==> config.mk <==
export PLATFORM = asap7
export DESIGN_NAME = delay_lat_detect
export DESIGN_NICKNAME = d
export VERILOG_FILES = /design/src/rtl/delay_pkg.sv /design/src/rtl/delay_lat_detect_chg_det.sv /design/src/rtl/delay_lat_detect.sv
export SDC_FILE = /design/constraint.sdc
export NUM_CORES = 1
export LEC_CHECK = 0
export BUFFER_PORTS_ARGS = -buffer_cell BUFx2_ASAP7_75t_R
export CAP_MARGIN = 5
export CELL_PAD_IN_SITES_DETAIL_PLACEMENT = 1
export CELL_PAD_IN_SITES_GLOBAL_PLACEMENT = 2
export CORE_MARGIN = 1
export CORE_UTILIZATION = 40
export CORNER = TC
export CTS_BUF_LIST = BUFx4_ASAP7_75t_R
export CTS_CLUSTER_SIZE = 25
export DETAILED_ROUTE_END_ITERATION = 6
export PLACE_DENSITY = 0.88
export RECOVER_POWER = 25
export SLEW_MARGIN = 15
export SYNTH_ARGS = -nofsm -noshare
export SYNTH_HDL_FRONTEND = slang
export SYNTH_SLANG_ARGS = --single-unit
==> constraint.sdc <==
# times in ps, capacitances in fF
create_clock -name clk -period 600 [get_ports clk]
set_input_delay 30 -clock clk [delete_from_list [all_inputs] [get_ports clk]]
set_output_delay 30 -clock clk [all_outputs]
set_load 2 [all_outputs]
==> src/rtl/delay_pkg.sv <==
// Shared types and defaults for the delay-path latency detector.
package delay_pkg;

  typedef enum logic [1:0] {
    IDLE  = 2'd0,
    ARM   = 2'd1,
    COUNT = 2'd2,
    DONE  = 2'd3
  } state_t;

  localparam int W_DEF       = 2;
  localparam int MAX_LAT_DEF = 15;
  localparam int EXP_LAT_DEF = 2;

  // A MAX_LAT of 0 would otherwise give a zero-width latency bus.
  function automatic int lat_width(input int max_lat);
    return (max_lat < 1) ? 1 : $clog2(max_lat + 1);
  endfunction

endpackage

==> src/rtl/delay_lat_detect_chg_det.sv <==
// Change detector: registers a W-bit stream and flags a cycle where it differs from last cycle.
module chg_det #(
  parameter int W = 2
) (
  input  logic         clk,
  input  logic         rst,
  input  logic [W-1:0] d,
  output logic [W-1:0] q,
  output logic         evt
);

  logic [W-1:0] r_q;

  // Previous-cycle copy of the stream.
  always_ff @(posedge clk) begin
    if (rst) begin
      r_q <= '0;
    end else begin
      r_q <= d;
    end
  end

  assign q   = r_q;
  assign evt = (d != r_q);

endmodule

==> src/rtl/delay_lat_detect.sv <==
// Measures cycles between a source-stream change and the same value appearing on the delayed stream.
// Optional macro DLY_DET_CHECK_EN adds a mismatch output comparing the result against EXP_LAT.
module delay_lat_detect
  import delay_pkg::*;
#(
  parameter int  W       = W_DEF,
  parameter int  MAX_LAT = MAX_LAT_DEF,
  parameter int  EXP_LAT = EXP_LAT_DEF,
  localparam int LW      = lat_width(MAX_LAT)
) (
  input  logic          clk,
  input  logic          rst,
  input  logic [W-1:0]  data_src,
  input  logic [W-1:0]  data_dly,
  input  logic          start,
  output logic          busy,
  output logic          done,
  output logic          timeout,
  output logic [LW-1:0] lat
`ifdef DLY_DET_CHECK_EN
  ,
  output logic          mismatch
`endif
);

  state_t        r_state;
  logic [LW-1:0] r_cnt;
  logic [W-1:0]  r_mark;
  logic          r_busy;
  logic          r_done;
  logic          r_timeout;
  logic [LW-1:0] r_lat;
  logic          r_mismatch;

  logic [W-1:0]  w_src_q;
  logic [W-1:0]  w_dly_q;
  logic          w_src_evt;
  logic          w_dly_evt;
  logic          w_unused;

  chg_det #(.W(W)) u_src_det (
    .clk (clk),
    .rst (rst),
    .d   (data_src),
    .q   (w_src_q),
    .evt (w_src_evt)
  );

  chg_det #(.W(W)) u_dly_det (
    .clk (clk),
    .rst (rst),
    .d   (data_dly),
    .q   (w_dly_q),
    .evt (w_dly_evt)
  );

  assign w_unused = ^{w_src_q, w_dly_q, EXP_LAT[0]};

  // Measurement FSM; every output is registered alongside the state.
  always_ff @(posedge clk) begin
    if (rst) begin
      r_state    <= IDLE;
      r_cnt      <= '0;
      r_mark     <= '0;
      r_busy     <= 1'b0;
      r_done     <= 1'b0;
      r_timeout  <= 1'b0;
      r_lat      <= '0;
      r_mismatch <= 1'b0;
    end else begin
      r_done <= 1'b0;
      case (r_state)
        IDLE: begin
          if (start) begin
            r_state <= ARM;
            r_busy  <= 1'b1;
          end
        end
        ARM: begin
          if (w_src_evt) begin
            r_mark <= data_src;
            if (w_dly_evt && (data_dly == data_src)) begin
              r_lat      <= '0;
              r_timeout  <= 1'b0;
              r_mismatch <= (EXP_LAT != 0);
              r_busy     <= 1'b0;
              r_done     <= 1'b1;
              r_state    <= DONE;
            end else begin
              r_cnt   <= LW'(1);
              r_state <= COUNT;
            end
          end
        end
        COUNT: begin
          if (w_dly_evt && (data_dly == r_mark)) begin
            r_lat      <= r_cnt;
            r_timeout  <= 1'b0;
            r_mismatch <= (int'(r_cnt) != EXP_LAT);
            r_busy     <= 1'b0;
            r_done     <= 1'b1;
            r_state    <= DONE;
          end else if (r_cnt == LW'(MAX_LAT)) begin
            r_lat      <= LW'(MAX_LAT);
            r_timeout  <= 1'b1;
            r_mismatch <= 1'b1;
            r_busy     <= 1'b0;
            r_done     <= 1'b1;
            r_state    <= DONE;
          end else begin
            r_cnt <= r_cnt + 1'b1;
          end
        end
        DONE: begin
          r_state <= IDLE;
        end
        default: begin
          r_state <= IDLE;
          r_busy  <= 1'b0;
        end
      endcase
    end
  end

  assign busy    = r_busy;
  assign done    = r_done;
  assign timeout = r_timeout;
  assign lat     = r_lat;
`ifdef DLY_DET_CHECK_EN
  assign mismatch = r_mismatch;
`endif

endmodule

**Yosys cells after proc, flatten, opt, wreduce, memory -nomap -nowiden**

Cells that the tools add are included.

- Input port bits: 7
- Output and inout port bits: 7
- Register bits: 19

- Mux-type cells: 30
- Reductions and logical operators: 10
- Add/sub/neg operators: 1
- Equal/unequal tests: 15

Operators by type and width:

| operator | number |
|---|---|
| two-way mux 4 bit | 8 |
| case mux 4 bit (2 select lines) | 2 |
| two-way mux 1 bit | 12 |
| inequality test 2 bit, second input constant | 5 |
| AND reduction 5 bit | 2 |
| two-way mux 2 bit | 4 |
| case mux 2 bit (4 select lines) | 1 |
| adder 4 x 1 -> 4 bit, second input constant | 1 |
| equality test 2 bit | 2 |
| equality test 2 bit, second input constant | 2 |
| equality test 4 bit, second input constant | 1 |
| inequality test 2 bit | 2 |
| case mux 1 bit (2 select lines) | 2 |
| AND reduction 4 bit | 1 |
| inequality test 3 bit, second input constant | 1 |
| case mux 1 bit (3 select lines) | 1 |
| AND reduction 3 bit | 1 |
| nonzero test 3 bit | 1 |
| equality test 2 x 1 -> 1 bit, second input constant | 1 |
| logical AND 1 bit | 2 |
| logical NOT 2 bit | 1 |
| inequality test 2 x 1 -> 1 bit, second input constant | 1 |
| AND reduction 2 bit | 1 |
| nonzero test 2 bit | 1 |

**Logic depth before layout (Yosys ltp)**

Gate-level depths: netlist (run 1).

- Depth after elaboration: 5
- Depth in mapped cells: 6
- Depth with buffers taken out: 5

**Hierarchy**

Synthesis (run 1) repeated with hierarchy kept, for this count alone.

- Cell total of the unflattened synthesis: 115
- Area, all modules: 15.003 sq um

By module, submodules not included:

| module | area an instance (sq um) | times used | sequential area each (sq um) | cells each |
|---|---|---|---|---|
| delay_lat_detect | 12.291 | 1 | 4.374 | 95 |
| chg_det | 1.356 | 2 | 0.583 | 10 |

**Least setup slack after synthesis (run 1)**

OpenSTA, ideal clock, no wires.

- Path kind: register to register
- Start: register r_cnt[0]
- End: register r_done (netlist: done)
- Setup time: 19.5 ps
- Slack: 338.4 ps
- Cell stages (with the launch flop): 7
- Arrival: 242.1 ps
- Buffers on the path: 1
- Cell sequence: DFFHQNx1 -> BUFx6f -> OR3x1 -> OA211x2 -> AO21x2 -> AOI21x1 -> AND2x2

- Word-level cells in the longest chain between the ends: 4

RTL lines:

| element | RTL line | RTL |
|---|---|---|
| from (decl) | delay_lat_detect.sv:27 | `logic [LW-1:0] r_cnt;` |
| from (signal assigned) | delay_lat_detect.sv:111 | `r_cnt <= r_cnt + 1'b1;` |
| equality test 4 bit | delay_lat_detect.sv:103 | `end else if (r_cnt == LW'(MAX_LAT)) begin` |
| two-way mux 1 bit | delay_lat_detect.sv:103 |  |
| two-way mux 1 bit | delay_lat_detect.sv:96 | `if (w_dly_evt && (data_dly == r_mark)) begin` |
| case mux 1 bit (2 select lines) | delay_lat_detect.sv:72 | `case (r_state)` |
| to (signal assigned) | delay_lat_detect.sv:71 | `r_done <= 1'b0;` |
| to (signal assigned) | delay_lat_detect.sv:101 | `r_done <= 1'b1;` |
| to (signal assigned) | delay_lat_detect.sv:108 | `r_done <= 1'b1;` |
| to (decl) | delay_lat_detect.sv:30 | `logic r_done;` |

Every way passes these cells.
A chain may end at the register's enable or synchronous reset.

**Final worst setup path (run 1)**

Ends and elaborated chain as after synthesis.

==> impl_metrics.ini, run 1 <==
[run_status]
status = complete, no violations

[clock_tree]
clock-sinks = 19
clk_pin_slew_worst_paths_ps = 20
cts-resized-gates = 0
hold_buffers = 0
cts_setup_buffers = 0
cts_tree = done
cts_root_buffer = BUFx4
h-tree-depth = 1
clk_latency_ps = 51
clk_path_buf_depth = 2
cts_buffers = 3

[critical_path]
cp_max_fo = 7
cp-end-kind = flop
required_ps = 640
crit_type = reg2reg
arrival_ps = 316
cp-start-kind = flop
crit_family = compound AO/OA/AOI/OAI gates
critPathBufInv = 0
slowest_delay_ps = 75
worstPathCellList = OR3x1, OA211x2, AO21x2, AOI21x1, AND2x2
crit_path_top_delay_cell = DFFHQNx1

[worst_hold_path]
hold_path_class = in2reg

[power]
power.density_mw_per_mm2 = 5890
p_leak_uw = 0.0148
switchingPower_uw = 30.5
peakVddDrop_mv = 1.44
power_frac_clock_pct = 22.7
swShare_pct = 30.0
seqPwrFrac_pct = 47.4
p_int_uw = 71.0
combPwrFrac_pct = 29.8

[routing]
wl_m3_um = 113
wl_m2_um = 95
first_iter_violations = 45
vias = 936
wl_um = 233
dr.pass1.iters = 2
routed_via_density = 5.47
wire_per_inst_um = 1.36
ant_nets = 0
drc_errors = 0
wl_m4_um = 16

[logic_synthesis]
syn_area_um2 = 15.0
syn_avg_cell_area_um2 = 0.131
syn_nets = 121
synth_flop_cell = DFFHQNx1
yosys_register_bits = 19
yosysSeqAreaShare_pct = 37.0
ys_warn_count = 1
ys_types = 25
async_flop_share_pct = 0
syn-instance-count = 114

[timing]
finalHoldViolations = 0
slew_viol_final = 0
fin_hold_ws_ps = 2.72
finalSetupViolations = 0
fmax_mhz = 3630
finClkSkew_ps = 2.45
period_share_pct = 45.9
post-route-min-period_ps = 275
maxSlewHeadroom_pct = 71.3
tightest_slew_ps = 91.7
rsz0062_at_grt = false
finalSetupTns_ps = 0

[final_layout]
regArea_um2 = 5.54
nFillCells = 246
drive_above_1_share_pct = 43.3
area_growth_pct = 15.2
post-route-cell-area_um2 = 17.2
final_nets = 135
multi_input_area_um2 = 8.49
n_antenna_cell = 0
most-common-layout-cells = DFFHQNx1, INVx1, BUFx2
layout_commonest_cell = DFFHQNx1

[grt]
grt_pass1_wl_um = 412
grt_max_degree = 16
m2_usage_pct = 10.6
grt_pass1_vias = 971
grt_busiest_layer = M2
use_m4_pct = 1.62
global_route.usage.m3_pct = 9.46
grt-ovfl-total = 0
grtUsageTotal_pct = 4.92

[floorplan]
die_y_um = 8.12
initial_core_util_pct = 41.6
design.core.area_um2 = 35.9
fp-row-count = 22
ios = 14
design.die.area_um2 = 65.9
fp.dieW_um = 8.12

[flow_run]
maxCapViolCount = 0

[place]
dpl.hpwl_um = 189
globalplace.congestion = 0.469
portBuffers = 13
placed_cell_area_um2 = 16.8
sequential cells by signal, indices dropped and copies added (netlist names):
signal / flops
busy: 1
done: 1
lat: 4
r_cnt: 4
r_mark: 2
r_state: 2
timeout: 1
u_dly_det.q: 2
u_src_det.q: 2
worst paths after layout:
kind | from | to | slack (ps) | depth (start not counted)
max | r_cnt[0] | done | 325 | 5
min | data_dly[0] | u_dly_det.q[0] | 3 | 2
max reg2reg | r_cnt[0] | done | 325 | 5
min reg2reg | lat[2] | lat[2] | 69 | 2
cell families after synthesis:
kind of cell	count (synthesis)	share of synthesized area (%)
AOI/OAI and AO/OA	28	21.7
xor gates and xnor gates	10	10.7
buffers and inverters	17	6.24
DFF	19	37.0
and+or+nand+nor	40	24.3
power groups by stage:
stage / logic, uW / clock network [uW] / registers (uW)
detailed placement: 30.5 / 0 / 49.8
global route: 31.9 / 24.8 / 48.5
global placement: 30.2 / 0 / 49.6
CTS: 30.6 / 23.5 / 48.2
floorplan: 28.0 / 0 / 47.9
finish: 30.3 / 23.1 / 48.1
stage by stage:
step / worst slack, ps / util [%] / std cells / total power, uW
after floorplan: 338 / - / 114 / 75.9
after global placement: 327 / 46.8 / 167 / 79.9
after detailed placement: 322 / 46.8 / 167 / 80.2
after CTS: 325 / 48.0 / 171 / 102
after global routing: 318 / 48.0 / 171 / 105
final: 325 / 48.0 / 171 / 101
per-layer routing:
layer	vias to the layer above	share of wire, %
M1	411	-
M6	0	0
M2	491	41
M5	0	3.4
M4	8	6.9
M7	-	0
M3	26	48
area by class of cell:
type                            count  area share, %
Clock buffer                        4           2.37
Multi-Input combinational cell     78           49.2
Sequential cell                    19           32.1
Timing Repair Buffer               13           5.50
Tap cell                           44           7.44
Inverter                           13           3.30
Yosys cell counts (2+ instances only):
cell | number | area share (%)
INVx1 | 13 | 3.8
AOI21x1 | 3 | 2.3
OR4x1 | 4 | 2.7
OAI21x1 | 7 | 5.5
XNOR2x2 | 8 | 8.6
DFFHQNx1 | 19 | 37
AND2x2 | 12 | 7.0
OR3x1 | 3 | 1.8
OA211x2 | 6 | 4.7
AND3x1 | 3 | 1.8
XOR2x2 | 2 | 2.1
NAND2x1 | 7 | 4.1
AO21x1 | 7 | 4.1
OR2x2 | 5 | 2.9
BUFx2 | 3 | 1.5
NOR2x1 | 3 | 1.8
worst register-to-register path, stage by stage, from the launching register on:
cell and delay [ps]:
DFFHQNx1 75, OR3x1 44, OA211x2 40, AO21x2 35, AOI21x1 39, AND2x2 31
Power figures use the tool's default switching activity.
==> run 2: changes to the inputs <==
--- a/config.mk
+++ b/config.mk
@@ -10,12 +10,12 @@
 export CELL_PAD_IN_SITES_DETAIL_PLACEMENT = 1
 export CELL_PAD_IN_SITES_GLOBAL_PLACEMENT = 2
 export CORE_MARGIN = 1
-export CORE_UTILIZATION = 40
+export CORE_UTILIZATION = 39
 export CORNER = TC
 export CTS_BUF_LIST = BUFx4_ASAP7_75t_R
 export CTS_CLUSTER_SIZE = 25
 export DETAILED_ROUTE_END_ITERATION = 6
-export PLACE_DENSITY = 0.88
+export PLACE_DENSITY = 0.86
 export RECOVER_POWER = 25
 export SLEW_MARGIN = 15
 export SYNTH_ARGS = -nofsm -noshare
==> constraint.sdc (replaced) <==
# times in ps, capacitances in fF
create_clock -name clk -period 280 [get_ports clk]
set_input_delay 14 -clock clk [delete_from_list [all_inputs] [get_ports clk]]
set_output_delay 14 -clock clk [all_outputs]
set_load 2 [all_outputs]
==> run 2 against run 1 <==
  * Worst hold slack lost 0.31 ps
  * Register-to-register slack worse by 300 ps
  * Total power up 120%
  * Sequential share of layout area down 1.4 points
  * Clock skew is essentially flat
  * Combinational power rose by 140%
  * Design area grew 4.6%
  * Clock power increased by 120%
  * Die area increased by 1.9%
  * Routed wire length is 11% higher
  * Via count up 8.2%
  * Setup slack lost 300 ps
  * Critical endpoint is now busy
==> impl_metrics.ini, run 2 (synthesis results as in run 1) <==
[routing]
wire_per_inst_um = 1.43
wl_m2_um = 95
dr.max_layer_used = M5
routed_via_density = 5.60
wl_m3_um = 144
first_iter_violations = 16
dr.pass1.iters = 2
wl_um = 258
wl_m4_um = 11
drc_errors = 0
ant_nets = 0
vias = 1013

[clock_tree]
h-tree-depth = 1
cts-resized-gates = 0
clk_pin_slew_worst_paths_ps = 22
clk_path_buf_depth = 2
clk_latency_ps = 51
cts_buffers = 3
clock-sinks = 19
cts_root_buffer = BUFx4
cts_tree = done

[timing]
post-route-min-period_ps = 256
maxSlewHeadroom_pct = 78.3
finalHoldViolations = 0
finalSetupTns_ps = 0
finClkSkew_ps = 2.44
layout_setup_ws_ps = 23.9
period_share_pct = 91.5
fmax_mhz = 3900
tightest_slew_ps = 69.6
rsz0062_at_grt = false
finalSetupViolations = 0
slew_viol_final = 0

[power]
swShare_pct = 30.4
switchingPower_uw = 68.1
peakVddDrop_mv = 2.95
p_int_uw = 156
power.density_mw_per_mm2 = 12400
seqPwrFrac_pct = 45.3
p_leak_uw = 0.0159
combPwrFrac_pct = 32.1
power_frac_clock_pct = 22.7

[floorplan]
die_y_um = 8.19
fp.dieW_um = 8.19
design.die.area_um2 = 67.1
fp-row-count = 22
ios = 14
initial_core_util_pct = 40.9
design.core.area_um2 = 36.6

[critical_path]
startpoint = r_cnt[2]
worstPathCellList = OR3x1, OA211x2, AO21x2, AO21x1, AO33x2
arrival_ps = 304
crit_type = reg2reg
rr_startpoint = r_cnt[2]
required_ps = 328
slowest_delay_ps = 65
crit_family = compound AO/OA/AOI/OAI gates
crit_path_top_delay_cell = DFFHQNx1
cp-start-kind = flop
critPathBufInv = 0
cp_max_fo = 7
cp-end-kind = flop

[final_layout]
area_growth_pct = 20.5
nFillCells = 268
post-route-cell-area_um2 = 18.0
regArea_um2 = 5.54
n_antenna_cell = 0
multi_input_area_um2 = 8.49
final_nets = 145
most-common-layout-cells = DFFHQNx1, BUFx2, INVx1
drive_above_1_share_pct = 47.4
utilization_pct = 49.3

[flow_run]
maxCapViolCount = 0

[run_status]
status = complete, no violations

[worst_hold_path]
min_from = data_dly[1]
hold_path_class = in2reg

[grt]
grt_pass1_wl_um = 453
grt_pass1_vias = 1070
grtUsageTotal_pct = 5.27
grt-ovfl-total = 0
grt_max_degree = 16

[place]
dpl.hpwl_um = 208
portBuffers = 13
pre_cts_ws_ps = 28.5
placed_cell_area_um2 = 17.3
globalplace.congestion = 0.477
run 2: metal layers:
layer	global-route usage (%)	vias to the layer above
M7	0	-
M6	0	0
M5	2.19	0
M4	1.66	7
M3	12.1	26
M2	9.60	549
M1	-	431
run 2: area by class of cell:
class / count / share of cell area [%]
inverters: 13 / 3.16
clock buffers: 4 / 2.27
flip-flops and latches: 19 / 30.7
multi-input cells: 78 / 47.1
well taps: 44 / 7.12
repair buffers: 23 / 9.63
run 2: path summary, 6_finish.rpt:
kind	slack [ps]	to	cells past startpoint
worst max-delay path	24	busy	5
worst min-delay path	2	u_dly_det.q[1]	3
worst max register to register	24	busy	5
worst min register to register	69	lat[1]	2
run 2: power groups by stage:
stage	clock network, uW	registers [uW]	logic (uW)
4_1_cts	51.6	102	72.7
5_1_grt	53.4	102	75.5
3_5_place_dp	0	105	71.4
3_3_place_gp	0	105	70.5
2_1_floorplan	0	103	60.0
6_report	50.8	101	71.9
run 2: worst reg2reg max path, stage delays in order, from the launching register on:
cell and delay (ps):
DFFHQNx1 65, OR3x1 41, OA211x2 39, AO21x2 36, AO21x1 30, AO33x2 43
run 2: timing repair:
item                                   4_1_cts  5_1_grt
setup buffers                                0        0
hold buffers                                 5        0
endpoints found under the hold margin        5        0
run 2: per-stage QoR:
stage	hold slack (ps)	total power, uW	cells
6_report	2.41	224	181
4_1_cts	2.06	226	181
3_3_place_gp	43.0	175	172
5_1_grt	2.44	231	181
3_5_place_dp	43.3	176	172
2_1_floorplan	21.0	163	114
==> run 3: changes to the inputs <==
--- a/config.mk
+++ b/config.mk
@@ -9,13 +9,14 @@
 export CAP_MARGIN = 5
 export CELL_PAD_IN_SITES_DETAIL_PLACEMENT = 1
 export CELL_PAD_IN_SITES_GLOBAL_PLACEMENT = 2
+export CORE_ASPECT_RATIO = 0.6
 export CORE_MARGIN = 1
 export CORE_UTILIZATION = 39
 export CORNER = TC
 export CTS_BUF_LIST = BUFx4_ASAP7_75t_R
 export CTS_CLUSTER_SIZE = 25
 export DETAILED_ROUTE_END_ITERATION = 6
-export PLACE_DENSITY = 0.86
+export PLACE_DENSITY_LB_ADDON = 0.1
 export RECOVER_POWER = 25
 export SLEW_MARGIN = 15
 export SYNTH_ARGS = -nofsm -noshare
==> run 3 against run 2 <==
  * Via count increased by 2.5%
  * Design area decreased by 1.9%
  * Clock power decreased by 7.7%
  * Flip-flop and latch count unchanged
  * Critical path depth is the same
  * Fmax shrank 1.6%
  * Clock skew is 0.59 ps higher
  * Sequential share of layout area up 0.58 points
  * Global-route usage is 0.21 points higher
==> impl_metrics.ini, run 3 (synthesis results as in run 1) <==
[critical_path]
required_ps = 328
rrSetupSlack_ps = 20
arrival_ps = 308
crit_type = reg2reg
ff2ff_path_depth = 5
cp_max_fo = 7
cp-end-kind = flop
rr_endpoint = busy
startpoint = r_cnt[2]
cp-start-kind = flop
rr_startpoint = r_cnt[2]

[routing]
routed_via_density = 6.07
ant_nets = 0
dr.pass1.iters = 3
wl_um = 275
first_iter_violations = 12
vias = 1038
drc_errors = 0
wire_per_inst_um = 1.61

[timing]
layout_setup_ws_ps = 19.8
finClkSkew_ps = 3.03
tightest_slew_ps = 70.8
finalSetupViolations = 0
finalSetupTns_ps = 0
slew_viol_final = 0
finalHoldViolations = 0
fin_hold_ws_ps = 1.17
maxSlewHeadroom_pct = 77.9
period_share_pct = 92.9
rsz0062_at_grt = false
fmax_mhz = 3840
post-route-min-period_ps = 260

[clock_tree]
h-tree-depth = 1
clk_latency_ps = 52
cts_buffers = 3
clk_pin_slew_worst_paths_ps = 24
cts_root_buffer = BUFx4
cts_tree = done
cts_setup_buffers = 0
clock-sinks = 19
clk_path_buf_depth = 2

[floorplan]
design.die.area_um2 = 67.9
initial_core_util_pct = 41.1
ios = 14
fp-row-count = 17
fp.dieW_um = 10.0
design.core.area_um2 = 36.4
die_y_um = 6.80

[place]
globalplace.congestion = 0.522
portBuffers = 13
placed_cell_area_um2 = 17.0
pre_cts_ws_ps = 26.9
dpl.hpwl_um = 220

[final_layout]
n_antenna_cell = 0
most-common-layout-cells = DFFHQNx1, BUFx2, INVx1
nFillCells = 259
final_nets = 145
post-route-cell-area_um2 = 17.7
drive_above_1_share_pct = 47.4
utilization_pct = 48.5
area_growth_pct = 18.2

[worst_hold_path]
min_from = data_dly[0]
worst_hold_path.num_cells = 3
hold_end = u_dly_det.q[0]
hold_path_class = in2reg

[power]
power_frac_clock_pct = 21.2
peakVddDrop_mv = 2.96
p_leak_uw = 0.0158
seqPwrFrac_pct = 46.0
p_int_uw = 151
swShare_pct = 31.9
power.density_mw_per_mm2 = 12500
combPwrFrac_pct = 32.8
switchingPower_uw = 70.5

[run_status]
status = complete, no violations

[grt]
grtUsageTotal_pct = 5.48
grt_pass1_wl_um = 457
grt_max_degree = 16
grt-ovfl-total = 0
grt_pass1_vias = 1047

[flow_run]
maxCapViolCount = 0
==> run 3: power groups by stage <==
stage	sequential [uW]	combinational (uW)	clock, uW
3_5_place_dp	105	72.0	0
5_1_grt	102	76.4	49.6
6_report	102	72.6	46.9
3_3_place_gp	105	71.4	0
2_1_floorplan	103	60.0	0
4_1_cts	102	73.3	47.5
==> run 3: how the worst max path moves through the flow <==
stage          endpoint  slack (ps)  cells after the start
2_1_floorplan      done          18                      6
3_3_place_gp    timeout          31                      5
3_5_place_dp       busy          27                      5
4_1_cts            busy          22                      5
5_1_grt            busy          15                      5
6_report           busy          20                      5
==> run 3: critical path, stage by stage (launching register included) <==
cell and delay [ps]:
DFFHQNx1 66, OR3x1 41, OA211x2 39, AO21x2 36, AO21x1 30, AO33x2 43
==> run 3: metal layers <==
metal	part of all wire, %	track usage, %	vias up	wire length, um
M1	-	-	431	-
M2	50	13.5	557	137
M3	39	9.48	39	108
M4	6.9	2.28	11	19
M5	3.6	1.43	0	10
M6	0	0	0	0
M7	0	0	-	0
==> run 3: cell type report <==
class	count	area, um2	share of cell area [%]
multi-input combinational	78	8.49	48.0
sequential	19	5.54	31.3
timing repair buffer	23	1.74	9.81
tap	34	0.991	5.61
inverter	13	0.569	3.22
clock buffer	3	0.306	1.73
clock inverter	1	0.0583	0.330
==> run 3: through the flow <==
| step | power, uW | std cells |
|---|---|---|
| global placement | 176 | 162 |
| finish | 221 | 171 |
| CTS | 222 | 171 |
| global route | 228 | 171 |
| detailed placement | 177 | 162 |
| floorplan | 163 | 114 |
==> run 3: timing repair <==
action,in CTS,in global routing
endpoints found under the hold margin,5,0
gates resized for setup,0,0
hold buffers,5,0
